**src/rtl/iicmb_wb_sequencer.sv**
```systemverilog
// Wishbone master that runs complete I2C transactions on an iicmb_m_wb controller:
// bus select (cached), START, address, data bytes, STOP, then a completion status.
module iicmb_wb_sequencer #(
  parameter int WB_ADDR_WIDTH  = 2,
  parameter int WB_DATA_WIDTH  = 8,
  parameter int NUM_I2C_BUSES  = 1,
  parameter int BUS_ID_WIDTH   = 4,
  parameter int I2C_ADDR_WIDTH = 7,
  parameter int LEN_WIDTH      = 8,
  parameter int USE_IRQ        = 1
) (
  input  logic                      clk_i,
  input  logic                      rst_i,
  input  logic                      req_valid_i,
  output logic                      req_ready_o,
  input  logic [BUS_ID_WIDTH-1:0]   req_bus_i,
  input  logic [I2C_ADDR_WIDTH-1:0] req_addr_i,
  input  logic                      req_rnw_i,
  input  logic [LEN_WIDTH-1:0]      req_len_i,
  input  logic                      wdata_valid_i,
  input  logic [7:0]                wdata_i,
  output logic                      wdata_ready_o,
  output logic                      rdata_valid_o,
  output logic [7:0]                rdata_o,
  input  logic                      rdata_ready_i,
  output logic                      done_o,
  output logic [1:0]                status_o,
  output logic                      cyc_o,
  output logic                      stb_o,
  output logic                      we_o,
  output logic [WB_ADDR_WIDTH-1:0]  adr_o,
  output logic [WB_DATA_WIDTH-1:0]  dat_o,
  input  logic [WB_DATA_WIDTH-1:0]  dat_i,
  input  logic                      ack_i,
  input  logic                      irq_i
);

  if ((2 ** BUS_ID_WIDTH) < NUM_I2C_BUSES) begin : g_bad_bus_width
    $error("BUS_ID_WIDTH too narrow for NUM_I2C_BUSES");
  end

  typedef enum logic [3:0] {
    S_ENABLE, S_IDLE, S_SETBUS_CMD, S_START, S_ADDR, S_ADDR_CMD, S_WWAIT, S_WCMD,
    S_RCMD, S_RDPR, S_RHOLD, S_STOP, S_REPORT, S_BUS, S_GAP, S_WAIT
  } state_t;

  // What to do once the current Wishbone access has been acknowledged.
  typedef enum logic [1:0] {K_PLAIN, K_CMD, K_STAT, K_DATA} kind_t;

  localparam logic [WB_ADDR_WIDTH-1:0] A_CSR  = WB_ADDR_WIDTH'(0);
  localparam logic [WB_ADDR_WIDTH-1:0] A_DPR  = WB_ADDR_WIDTH'(1);
  localparam logic [WB_ADDR_WIDTH-1:0] A_CMDR = WB_ADDR_WIDTH'(2);

  state_t                    state, ret;
  kind_t                     kind;
  logic [2:0]                cmd;
  logic [BUS_ID_WIDTH-1:0]   bus_q, cache_bus;
  logic                      cache_ok;
  logic [I2C_ADDR_WIDTH-1:0] addr_q;
  logic                      rnw_q;
  logic [LEN_WIDTH-1:0]      cnt;
  logic [1:0]                stat;
  logic [WB_DATA_WIDTH-1:0]  rd;

  task automatic launch(input logic [WB_ADDR_WIDTH-1:0] a, input logic w,
                        input logic [WB_DATA_WIDTH-1:0] d, input kind_t k, input state_t r);
    cyc_o <= 1'b1;
    stb_o <= 1'b1;
    we_o  <= w;
    adr_o <= a;
    dat_o <= d;
    kind  <= k;
    ret   <= r;
    state <= S_BUS;
  endtask

  task automatic command(input logic [2:0] c, input state_t r);
    cmd <= c;
    launch(A_CMDR, 1'b1, WB_DATA_WIDTH'(c), K_CMD, r);
  endtask

  always_ff @(posedge clk_i) begin
    if (rst_i) begin
      state         <= S_ENABLE;
      ret           <= S_IDLE;
      kind          <= K_PLAIN;
      cmd           <= '0;
      bus_q         <= '0;
      cache_bus     <= '0;
      cache_ok      <= 1'b0;
      addr_q        <= '0;
      rnw_q         <= 1'b0;
      cnt           <= '0;
      stat          <= '0;
      rd            <= '0;
      req_ready_o   <= 1'b0;
      wdata_ready_o <= 1'b0;
      rdata_valid_o <= 1'b0;
      rdata_o       <= '0;
      done_o        <= 1'b0;
      status_o      <= '0;
      cyc_o         <= 1'b0;
      stb_o         <= 1'b0;
      we_o          <= 1'b0;
      adr_o         <= '0;
      dat_o         <= '0;
    end else begin
      done_o        <= 1'b0;
      wdata_ready_o <= 1'b0;
      case (state)
        S_ENABLE: launch(A_CSR, 1'b1, WB_DATA_WIDTH'(8'hC0), K_PLAIN, S_IDLE);
        S_IDLE: if (req_valid_i && req_ready_o) begin
          req_ready_o <= 1'b0;
          bus_q       <= req_bus_i;
          addr_q      <= req_addr_i;
          rnw_q       <= req_rnw_i;
          cnt         <= req_len_i;
          stat        <= 2'b00;
          if (cache_ok && cache_bus == req_bus_i) command(3'd4, S_ADDR);
          else launch(A_DPR, 1'b1, WB_DATA_WIDTH'(req_bus_i), K_PLAIN, S_SETBUS_CMD);
        end
        S_SETBUS_CMD: command(3'd6, S_START);
        S_START:      command(3'd4, S_ADDR);
        S_ADDR:       launch(A_DPR, 1'b1, WB_DATA_WIDTH'({addr_q, rnw_q}), K_PLAIN, S_ADDR_CMD);
        S_ADDR_CMD:   command(3'd1, (cnt == '0) ? S_STOP : (rnw_q ? S_RCMD : S_WWAIT));
        S_WWAIT: if (wdata_valid_i) begin
          wdata_ready_o <= 1'b1;
          launch(A_DPR, 1'b1, WB_DATA_WIDTH'(wdata_i), K_PLAIN, S_WCMD);
        end
        S_WCMD: begin
          cnt <= cnt - 1'b1;
          command(3'd1, (cnt == LEN_WIDTH'(1)) ? S_STOP : S_WWAIT);
        end
        S_RCMD: begin
          cnt <= cnt - 1'b1;
          command((cnt == LEN_WIDTH'(1)) ? 3'd3 : 3'd2, S_RDPR);
        end
        S_RDPR: launch(A_DPR, 1'b0, '0, K_DATA, S_RHOLD);
        // Next command waits until the consumer has taken the byte.
        S_RHOLD: if (rdata_ready_i) begin
          rdata_valid_o <= 1'b0;
          state         <= (cnt == '0) ? S_STOP : S_RCMD;
        end
        S_STOP: command(3'd5, S_REPORT);
        S_REPORT: begin
          done_o      <= 1'b1;
          status_o    <= stat;
          req_ready_o <= 1'b1;
          state       <= S_IDLE;
        end
        S_BUS: if (ack_i) begin
          cyc_o <= 1'b0;
          stb_o <= 1'b0;
          we_o  <= 1'b0;
          rd    <= dat_i;
          state <= S_GAP;
        end
        S_GAP: case (kind)
          K_PLAIN: begin
            state <= ret;
            if (ret == S_IDLE) req_ready_o <= 1'b1;
          end
          K_CMD: begin
            if (USE_IRQ != 0) state <= S_WAIT;
            else launch(A_CMDR, 1'b0, '0, K_STAT, ret);
          end
          K_STAT: begin
            if (rd[5]) begin
              stat  <= 2'b10;
              state <= S_REPORT;
            end else if (rd[4]) begin
              stat     <= 2'b11;
              cache_ok <= 1'b0;
              state    <= S_REPORT;
            end else if (rd[6]) begin
              stat  <= 2'b01;
              state <= (cmd == 3'd5) ? S_REPORT : S_STOP;
            end else if (rd[7]) begin
              state <= ret;
              if (cmd == 3'd6) begin
                cache_ok  <= 1'b1;
                cache_bus <= bus_q;
              end
            end else if (USE_IRQ != 0) begin
              state <= S_WAIT;
            end else begin
              launch(A_CMDR, 1'b0, '0, K_STAT, ret);
            end
          end
          default: begin
            rdata_o       <= rd[7:0];
            rdata_valid_o <= 1'b1;
            state         <= ret;
          end
        endcase
        S_WAIT: if (irq_i) launch(A_CMDR, 1'b0, '0, K_STAT, ret);
        default: state <= S_IDLE;
      endcase
    end
  end

endmodule

```
**config.mk**
```make
export PLATFORM = asap7
export DESIGN_NAME = iicmb_wb_sequencer
export DESIGN_NICKNAME = d
export VERILOG_FILES = /design/src/rtl/iicmb_wb_sequencer.sv
export SDC_FILE = /design/constraint.sdc
export NUM_CORES = 1
export LEC_CHECK = 0
export ABC_CLOCK_PERIOD_IN_PS = 635
export BUFFER_PORTS_ARGS = -buffer_cell BUFx2_ASAP7_75t_R
export CORE_ASPECT_RATIO = 2
export CORE_MARGIN = 1
export CORE_UTILIZATION = 62
export CORNER = TC
export DETAILED_ROUTE_END_ITERATION = 10
export GPL_ROUTABILITY_DRIVEN = 0
export GPL_TIMING_DRIVEN = 0
export PLACE_DENSITY_LB_ADDON = 0.25
export SLEW_MARGIN = 20
export SYNTH_ARGS = -nofsm -noshare
export SYNTH_HDL_FRONTEND = slang
export SYNTH_SLANG_ARGS = --single-unit
```
**constraint.sdc**
```tcl
# times in ps, capacitances in fF
create_clock -name clk_i -period 635 [get_ports clk_i]
set_input_delay 127 -clock clk_i [delete_from_list [all_inputs] [get_ports clk_i]]
set_output_delay 127 -clock clk_i [all_outputs]
set_load 5 [all_outputs]
```
==> key figures, run 1 <==
Critical path
  – Max FO, Critical Path: 9
  – Origin of the critical flop-to-flop path: state[0]$_SDFFE_PP0P_
  – Worst reg2reg endpoint: dat_o[6]$_SDFFE_PP0P_
  – Crit path DAT: 372 ps
  – Flop2flop setup slack: 316 ps
  – WS Path Type: reg -> reg
  – Worst Setup SP: state[0]$_SDFFE_PP0P_
  – FF-to-FF path depth: 6
  – Worst setup path end: dat_o[6]$_SDFFE_PP0P_
  – Crit path capture type: flop
  – Setup crit start kind: flop
  – WP data required: 688 ps

Synthesis
  – Distinct cells, synth: 39
  – Post-synth top area share: 35.1%
  – Post-synth top flop: DFFHQNx1
  – Mapped Nets: 538
  – Syn Std Cell Area: 61.5 um2
  – Cells after synthesis: 495
  – Largest cells by area after synthesis: DFFHQNx1 35%, OA211x2 10%, NAND2x1 7.5%
  – YS warnings: 1
  – #FFs+latches synth: 74
  – Asr flop ratio synth: 0%
  – Area leader, netlist: DFFHQNx1
  – Syn avg cell area: 0.124 um2
  – Sequential share of the synthesized area: 35.1%

Clock network
  – Root buffer cell: BUFx4
  – Clock transition at the registers of the reported paths: 26 ps
  – CTS tree: done
  – Postcts setup bufs: 0
  – Clk sink count: 74
  – H-tree lvl count: 3
  – # hold bufs at CTS: 0
  – Max Buffers Root-to-Sink: 2
  – CTS Buf Count: 9
  – Clock Latency Late Sink: 65 ps
  – Resized Gates After CTS: 0

Layout
  – Fill count: 529
  – Multi-input gate area: 33.9 um2
  – FF/Latch Area: 21.6 um2
  – Antenna Cells: 0
  – Ratio of cells with drive above 1 in the final layout: 39.3%
  – Area Overhead vs Synth: 16.9%
  – NumNets Final: 617
  – Commonest non-fill, non-tap cell in the layout: BUFx2
  – Commonest cells after routing, fill and taps aside: 99 x BUFx2, 74 x DFFHQNx1, 64 x INVx1

Placement
  – Dpl hpwl: 1150 um
  – I/O Buffers: 68

Run
  – Max-cap violations: 0

Power
  – Cell Int Power: 463 uW
  – Power density over the cells: 10800 nW/um2
  – Peak supply drop: 2.69 mV
  – Comb power frac: 55.2%
  – Clock Power Share: 16.1%
  – Share of power burned in registers: 28.7%
  – Sw Ratio: 40.3%
  – LEAKAGE: 64.0 nW
  – P_sw: 313 uW
  – Total power: 777 uW

Route
  – Post-detailed-route wirelength per cell: 2.15 um
  – Iter 0 DRT Violations: 115
  – Drt drc: 0
  – Routed WL: 1460 um
  – Vias per inst: 7.28
  – Antenna Nets Post-Route: 0
  – First-pass DRT Iterations: 4
  – Vias: 4950

Floorplanning
  – Die ar.: 145 um2
  – Die Span X: 9.04 um
  – Row cnt: 51
  – Die H: 16.1 um
  – Ports: 70
  – Initial Util: 64.1%
  – Core ar.: 95.9 um2

Worst hold path
  – Min-delay src: dat_o[1]$_SDFFE_PP0P_
  – Hold Path Class: reg -> reg

STA
  – Setup Skew: 4.17 ps
  – Relative slew slack: 68.5%
  – Setup TNS Final: 0 ps
  – Worst Tran Pin Value: 101 ps
  – Endpoints failing hold: 0
  – Max-slew violations: 0
  – Tcrit/Tclk final: 50.3%
  – Setup Viol. Count Final: 0
  – RSZ-0062 raised after global routing: no
  – Max Clock Freq: 3.13 GHz
  – Hold WS: 57.7 ps
  – Min Tclk post-route: 319 ps

Run status
  – Outcome: finished clean

Global route
  – Vias in the first global route: 4725
  – Pin count of the biggest net entering global routing: 14
  – Global-route wire length before repair: 2260 um
  – Grt total ovfl: 0
  – All-Layer GR Usage: 12.6%
==> flip-flops by register name, summed over array words and instances (netlist names), 4 cells and up <==
| register | cells |
|---|---|
| rd | 8 |
| ret | 4 |
| cnt | 8 |
| cache_bus | 4 |
| bus_q | 4 |
| addr_q | 7 |
| dat_o | 8 |
| rdata_o | 8 |
| state | 4 |
==> synth_stat cells (all sizes together) (4+ instances only) <==
cell type  number
AO32           11
OAI21           8
OR4             7
NOR2           17
OR3            16
AND4            8
AND5            4
AOI211          4
BUF            39
AO221           4
AND3           23
AO21           32
AND2           18
OA211          55
OA21           12
DFFHQN         74
AOI221          9
OR2             6
AOI21           7
NAND2          53
INV            65
==> power groups by stage <==
| stage | combinational, mW | sequential, mW | clock (mW) |
|---|---|---|---|
| 6_report | 0.429 | 0.223 | 0.125 |
| 3_3_place_gp | 0.417 | 0.229 | 0 |
| 4_1_cts | 0.423 | 0.223 | 0.124 |
| 5_1_grt | 0.442 | 0.225 | 0.129 |
| 3_5_place_dp | 0.420 | 0.229 | 0 |
| 2_1_floorplan | 0.363 | 0.225 | 0 |
==> critical path, cell delays in order, from the launching register on <==
cell	delay [ps]
DFFHQNx1	68
INVx1	45
AND3x1	35
BUFx3	28
NAND2x1	27
NAND3x1	56
OA211x2	45
==> area by class of cell <==
| cell class | count | share of cell area (%) |
|---|---|---|
| tap | 102 | 4.14 |
| buffer | 39 | 4.36 |
| timing repair buffer | 68 | 6.90 |
| clock buffer | 13 | 3.06 |
| sequential | 74 | 30.0 |
| clock inverter | 2 | 0.325 |
| inverter | 65 | 3.98 |
| multi-input combinational | 317 | 47.2 |
==> layer usage <==
metal | up-vias | routed length (um) | part of all wire [%] | global-route usage [%]
M1 | 1912 | - | - | -
M2 | 2632 | 413 | 28 | 21.6
M3 | 328 | 843 | 58 | 30.1
M4 | 78 | 125 | 8.6 | 3.25
M5 | 0 | 78 | 5.3 | 5.19
M6 | 0 | 0 | 0 | 0
M7 | - | 0 | 0 | 0
==> how the worst min path moves through the flow <==
stage                                        to  slack (ps)  cells after the start
after floorplan           dat_o[1]$_SDFFE_PP0P_          56                      1
after global placement        we_o$_SDFFE_PP0P_          59                      1
after detailed placement  dat_o[1]$_SDFFE_PP0P_          58                      1
after CTS                 dat_o[1]$_SDFFE_PP0P_          59                      1
after global routing      dat_o[1]$_SDFFE_PP0P_          61                      1
final                     dat_o[1]$_SDFFE_PP0P_          58                      1
==> metrics by stage <==
stage | setup WS (ps) | util (%) | cell area (um2) | cells
global placement | 269 | 72.4 | 69.4 | 665
detailed placement | 269 | 72.4 | 69.4 | 665
finish | 316 | 74.9 | 71.8 | 680
floorplan | 298 | - | 61.5 | 495
global route | 306 | 74.9 | 71.8 | 680
CTS | 317 | 74.9 | 71.8 | 680
==> logic make-up after synthesis <==
| group | synth area share, % |
|---|---|
| AND/OR/NAND/NOR | 23.9 |
| AO/OA/AOI/OAI | 29.8 |
| buffers and inverters | 9.75 |
| flip-flops | 35.1 |
| XOR/XNOR | 1.04 |
| adder cells (fa/ha/maj) | 0.427 |
No activity file was read; power rests on OpenSTA's default activity.
==> run 2, diff against run 1 <==
Settings changed: ABC_CLOCK_PERIOD_IN_PS 635 to 260, CORE_UTILIZATION 62 to 52.
Clock period 635 ps to 260 ps, I/O delays scaled along.
==> run 2 against run 1 <==
Net effect: the run now ends with setup timing unresolved; critical endpoint is now dat_o[3]$_SDFFE_PP0P_; clock skew increased by 1.1 ps; critical path type unchanged; combinational power increased to 3.1 times the previous value; final cell count rose by 8.8%; largest power group unchanged; wire length is 16% higher; largest cell class unchanged; design area grew 12%; die area up 16%; worst setup slack worse by 360 ps; via count is 8.8% higher.
==> key figures, run 2 (synthesis results as in run 1) <==
Run status
  – Outcome: finished with violations
  – Failing checks: setup timing

Power
  – P_sw: 855 uW
  – Share of power burned in registers: 24.8%
  – Power density over the cells: 27300 nW/um2
  – LEAKAGE: 79.8 nW
  – Sw Ratio: 38.9%
  – Comb power frac: 60.5%
  – Clock Power Share: 14.7%
  – Cell Int Power: 1.35 mW
  – Peak supply drop: 6.84 mV

Clock network
  – Root buffer cell: BUFx4
  – CTS Buf Count: 9
  – Clock Latency Late Sink: 66 ps
  – Clock transition at the registers of the reported paths: 26 ps
  – Max Buffers Root-to-Sink: 2
  – Clk sink count: 74
  – H-tree lvl count: 3
  – CTS tree: done

Global route
  – Pin count of the biggest net entering global routing: 14
  – Global-route wire length before repair: 2370 um
  – Vias in the first global route: 4905
  – All-Layer GR Usage: 11.5%
  – Grt total ovfl: 0

Route
  – M4 WL post-DR: 143 um
  – M3 wire length: 958 um
  – Vias per inst: 7.28
  – Vias: 5384
  – Post-detailed-route wirelength per cell: 2.28 um
  – Routed WL: 1690 um
  – M2 wire length: 474 um
  – First-pass DRT Iterations: 4
  – Iter 0 DRT Violations: 118
  – Antenna Nets Post-Route: 0
  – Drt drc: 0

Layout
  – Area Overhead vs Synth: 30.9%
  – Non-filler instance count after layout: 740
  – Fill count: 610
  – Commonest non-fill, non-tap cell in the layout: BUFx2
  – Antenna Cells: 0
  – Post-route cell area: 80.5 um2
  – Commonest cells after routing, fill and taps aside: 86 x BUFx2, 74 x DFFHQNx1, 62 x INVx1
  – Ratio of cells with drive above 1 in the final layout: 47.3%
  – NumNets Final: 666

Floorplanning
  – Core ar.: 115 um2
  – Row cnt: 56
  – Ports: 70
  – Die ar.: 168 um2
  – Die Span X: 9.69 um
  – Die H: 17.4 um
  – Initial Util: 53.4%

Worst hold path
  – Min-delay src: wdata_valid_i
  – Hold Path Depth: 2
  – Worst-case hold path end point: wdata_ready_o$_SDFF_PP0_
  – Hold Path Class: in -> reg

Placement
  – Setup WS pre-CTS: -52.5 ps
  – I/O Buffers: 68
  – Placed Area: 70.0 um2
  – Inst Count DP: 675
  – Dpl hpwl: 1180 um

STA
  – Worst Tran Pin Value: 71.0 ps
  – Max-slew violations: 0
  – Setup Skew: 5.30 ps
  – RSZ-0062 raised after global routing: yes
  – Relative slew slack: 77.8%
  – Setup ws final: -42.2 ps
  – Min Tclk post-route: 302 ps
  – Setup Viol. Count Final: 57
  – Setup TNS Final: -868 ps
  – Max Clock Freq: 3.31 GHz
  – Tcrit/Tclk final: 116%
  – Endpoints failing hold: 0

Critical path
  – Crit path capture type: flop
  – CP max stage delay: 58 ps
  – CP max-delay cell: DFFHQNx1
  – Worst reg2reg endpoint: dat_o[3]$_SDFFE_PP0P_
  – Max FO, Critical Path: 8
  – CP delay by family, top: compound AO/OA/AOI/OAI gates
  – CP Depth: 7
  – Origin of the critical flop-to-flop path: state[1]$_SDFFE_PP0P_
  – Flop2flop setup slack: -42 ps
  – WP buf/inv: 2
  – WS Path Type: reg -> reg
  – WP data required: 311 ps
  – Crit path DAT: 353 ps
  – FF-to-FF path depth: 7
  – Cell Chain, Critical Path: BUFx6f -> OR5x1 -> OA31x2 -> OA211x2 -> BUFx6f -> OA211x2 -> AOI211x1
  – Setup crit start kind: flop

Run
  – Max-cap violations: 0
==> run 2: cell count changes in the layout (fill, tap and decap cells not counted), moves of 4 or more <==
cell and change:
AND3x1 -5, AND3x4 +4, BUFx12f +4, BUFx2 -13
BUFx3 +30, BUFx6f +25, NAND2x1 -6, NAND2x2 +6
OR3x1 -4, OR3x2 +4
==> run 2: final cells by class <==
cell class	instances	area, um2	area share [%]
plain buffers	37	4.48	5.56
clock buffers	14	2.41	2.99
clock inverters	2	0.190	0.236
inverters	65	2.92	3.62
multi-input cells	318	35.4	44.0
flip-flops and latches	74	21.6	26.8
well taps	112	3.27	4.06
repair buffers	118	10.2	12.7
==> run 2: power groups by stage <==
| stage | combinational (mW) | sequential [mW] | clock [mW] |
|---|---|---|---|
| floorplan | 0.903 | 0.550 | 0 |
| global placement | 1.04 | 0.558 | 0 |
| detailed placement | 1.05 | 0.560 | 0 |
| CTS | 1.12 | 0.545 | 0.322 |
| global route | 1.36 | 0.551 | 0.332 |
| finish | 1.33 | 0.547 | 0.322 |
==> run 2: layer usage <==
metal | track usage (%) | vias up | part of all wire [%]
M1 | - | 2012 | -
M2 | 19.7 | 2901 | 28
M3 | 27.4 | 378 | 57
M4 | 3.43 | 93 | 8.5
M5 | 4.63 | 0 | 6.7
M6 | 0 | 0 | 0
M7 | 0 | - | 0
==> run 2: per-stage QoR <==
step                      hold slack [ps]  total power, mW  utilization, %
after floorplan                      53.9             1.45               -
after global placement               58.9             1.60            60.8
after detailed placement             58.6             1.61            60.8
after CTS                            4.21             1.99            65.4
after global routing                0.632             2.25            69.9
final                                3.53             2.20            69.9
==> run 2: how the worst max path moves through the flow <==
stage                       endpoint             startpoint  slack, ps
6_report       dat_o[3]$_SDFFE_PP0P_  state[1]$_SDFFE_PP0P_        -42
3_5_place_dp   dat_o[7]$_SDFFE_PP0P_  state[0]$_SDFFE_PP0P_        -53
4_1_cts        dat_o[3]$_SDFFE_PP0P_  state[1]$_SDFFE_PP0P_        -38
5_1_grt        dat_o[3]$_SDFFE_PP0P_  state[1]$_SDFFE_PP0P_        -44
3_3_place_gp   dat_o[7]$_SDFFE_PP0P_  state[0]$_SDFFE_PP0P_        -53
2_1_floorplan  dat_o[1]$_SDFFE_PP0P_  state[2]$_SDFFE_PP0P_        -24
==> run 2: worst reg2reg max path, delay by kind of cell (launching register included) <==
family,cells,stage delay (ps)
flops,1,58
buf+inv,2,52
simple gates,1,47
compound gates,4,132
==> run 2: what timing repair did <==
item                                    in CTS  in global routing
hold endpoints to repair                     0                  0
endpoints found under the setup margin      66                 70
gates resized for setup                     26                 52
pin swaps                                    5                 26
gates cloned                                 2                  5
hold buffers                                 0                  0
setup buffers                               15                 29
==> run 3, diff against run 2 <==
Settings changed: REMOVE_ABC_BUFFERS from default to 1.
==> run 3 against run 2 <==
Net effect: the run still ends with setup timing unresolved; register-to-register slack improved by 4 ps; die area unchanged; clock power decreased by 29%; power decreased by 1.8%; via count decreased by 0.28%; largest cell class unchanged; highest routed layer unchanged.
==> key figures, run 3 (synthesis results as in run 1) <==
STA
  – Relative slew slack: 53.8%
  – Tcrit/Tclk final: 115%
  – Worst Tran Pin Value: 148 ps
  – Min Tclk post-route: 298 ps
  – Setup Viol. Count Final: 64
  – RSZ-0062 raised after global routing: yes
  – Setup ws final: -37.7 ps
  – Endpoints failing hold: 0
  – Setup TNS Final: -1281 ps
  – Setup Skew: 4.45 ps
  – Max Clock Freq: 3.36 GHz
  – Max-slew violations: 0

Clock network
  – Clock Latency Late Sink: 65 ps
  – Root buffer cell: BUFx4
  – # hold bufs at CTS: 0
  – Clk sink count: 74
  – Max Buffers Root-to-Sink: 2
  – CTS tree: done
  – CTS Buf Count: 9
  – H-tree lvl count: 3
  – Clock transition at the registers of the reported paths: 23 ps

Route
  – M4 WL post-DR: 161 um
  – M3 wire length: 922 um
  – Vias: 5369
  – Post-detailed-route wirelength per cell: 2.22 um
  – Antenna Nets Post-Route: 0
  – Vias per inst: 7.30
  – Iter 0 DRT Violations: 127
  – Drt drc: 0
  – First-pass DRT Iterations: 4
  – Routed WL: 1630 um
  – M2 wire length: 481 um

Layout
  – Ratio of cells with drive above 1 in the final layout: 48.5%
  – Commonest non-fill, non-tap cell in the layout: BUFx2
  – Area Overhead vs Synth: 30.2%
  – Antenna Cells: 0
  – Commonest cells after routing, fill and taps aside: 71 x BUFx2, 69 x DFFHQNx1, 60 x INVx1
  – Post-route cell area: 80.0 um2
  – NumNets Final: 662
  – Fin util: 69.5%

Placement
  – I/O Buffers: 69
  – Setup WS pre-CTS: -248 ps
  – Placed Area: 66.9 um2
  – Dpl hpwl: 991 um

Critical path
  – WP data required: 308 ps
  – FF-to-FF path depth: 6
  – Origin of the critical flop-to-flop path: state[1]$_SDFFE_PP0P_
  – Max FO, Critical Path: 8
  – Worst Setup SP: state[1]$_SDFFE_PP0P_
  – Worst reg2reg endpoint: dat_o[1]$_SDFFE_PP0P_
  – WS Path Type: reg -> reg
  – Crit path capture type: flop
  – Crit path DAT: 346 ps
  – Flop2flop setup slack: -38 ps
  – Worst setup path end: dat_o[1]$_SDFFE_PP0P_
  – Setup crit start kind: flop

Floorplanning
  – Initial Util: 53.4%
  – Ports: 70
  – Die Span X: 9.69 um
  – Row cnt: 56
  – Die ar.: 168 um2
  – Die H: 17.4 um
  – Core ar.: 115 um2

Power
  – P_sw: 865 uW
  – Cell Int Power: 1.30 mW
  – Sw Ratio: 40.0%
  – Clock Power Share: 10.5%
  – Power density over the cells: 27000 nW/um2
  – Peak supply drop: 7.43 mV
  – Share of power burned in registers: 26.1%
  – Comb power frac: 63.3%
  – LEAKAGE: 77.2 nW

Worst hold path
  – Hold Path Class: in -> reg

Global route
  – Global-route wire length before repair: 2410 um
  – All-Layer GR Usage: 11.5%
  – Vias in the first global route: 4969
  – Grt total ovfl: 0
  – Pin count of the biggest net entering global routing: 32

Run status
  – Outcome: finished with violations
  – Failing checks: setup timing

Run
  – Max-cap violations: 0
run 3: cell types whose count changed in the layout (fill, tap and decap cells not counted), moves of 4 or more:
cell and delta:
BUFx6f -7, DFFHQNx1 -5, DFFHQNx2 +5, AND3x2 +4, BUFx2 -15, BUFx3 +10
run 3: repair_timing:
action                     CTS  global route
gates resized for setup     64            25
gates cloned                 8             3
setup buffers               48            23
hold endpoints to repair     0             0
setup endpoints to repair   74            70
pin swaps                   42            44
run 3: cell type report:
cell class | count | area [um2]
multi-input cells | 325 | 36.6
fillers | 566 | 35.1
flip-flops and latches | 74 | 21.7
repair buffers | 143 | 13.7
well taps | 112 | 3.27
inverters | 65 | 3.06
clock buffers | 14 | 1.59
repair inverters | 1 | 0.0875
clock inverters | 1 | 0.0729
run 3: layer usage:
layer	global-route usage, %	part of all wire (%)
M2	21.2	29
M6	0	0
M5	3.87	4.2
M4	3.23	9.9
M7	0	0
M3	26.9	56
run 3: power by group through the flow:
stage | registers (mW) | logic (mW) | clock network, mW
global route | 0.569 | 1.41 | 0.236
CTS | 0.562 | 1.21 | 0.226
detailed placement | 0.616 | 0.896 | 0
floorplan | 0.597 | 0.768 | 0
global placement | 0.614 | 0.890 | 0
finish | 0.565 | 1.37 | 0.228
run 3: worst min-delay path by stage:
| stage | from | to | slack (ps) | depth (start not counted) |
|---|---|---|---|---|
| floorplan | rst_i | rdata_valid_o$_SDFFE_PP0P_ | 47 | 1 |
| global placement | cmd[2]$_SDFFE_PP0P_ | cmd[2]$_SDFFE_PP0P_ | 58 | 1 |
| detailed placement | dat_o[1]$_SDFFE_PP0P_ | dat_o[1]$_SDFFE_PP0P_ | 58 | 1 |
| CTS | wdata_valid_i | wdata_ready_o$_SDFF_PP0_ | 7 | 2 |
| global route | wdata_valid_i | wdata_ready_o$_SDFF_PP0_ | 8 | 2 |
| finish | wdata_valid_i | wdata_ready_o$_SDFF_PP0_ | 8 | 2 |
run 3: through the flow:
stage | cells | total power [mW] | hold slack [ps]
after CTS | 709 | 2.00 | 6.65
after floorplan | 456 | 1.36 | 46.7
after global routing | 735 | 2.21 | 7.83
after detailed placement | 638 | 1.51 | 58.5
final | 735 | 2.16 | 7.77
after global placement | 637 | 1.50 | 58.4
run 3: worst max-delay path, stage by stage, from the launching register on:
cell and delay [ps]:
DFFHQNx2 69, BUFx6f 26, OR5x1 39, OA31x2 33
OA211x2 52, OA211x2 45, AOI211x1 15
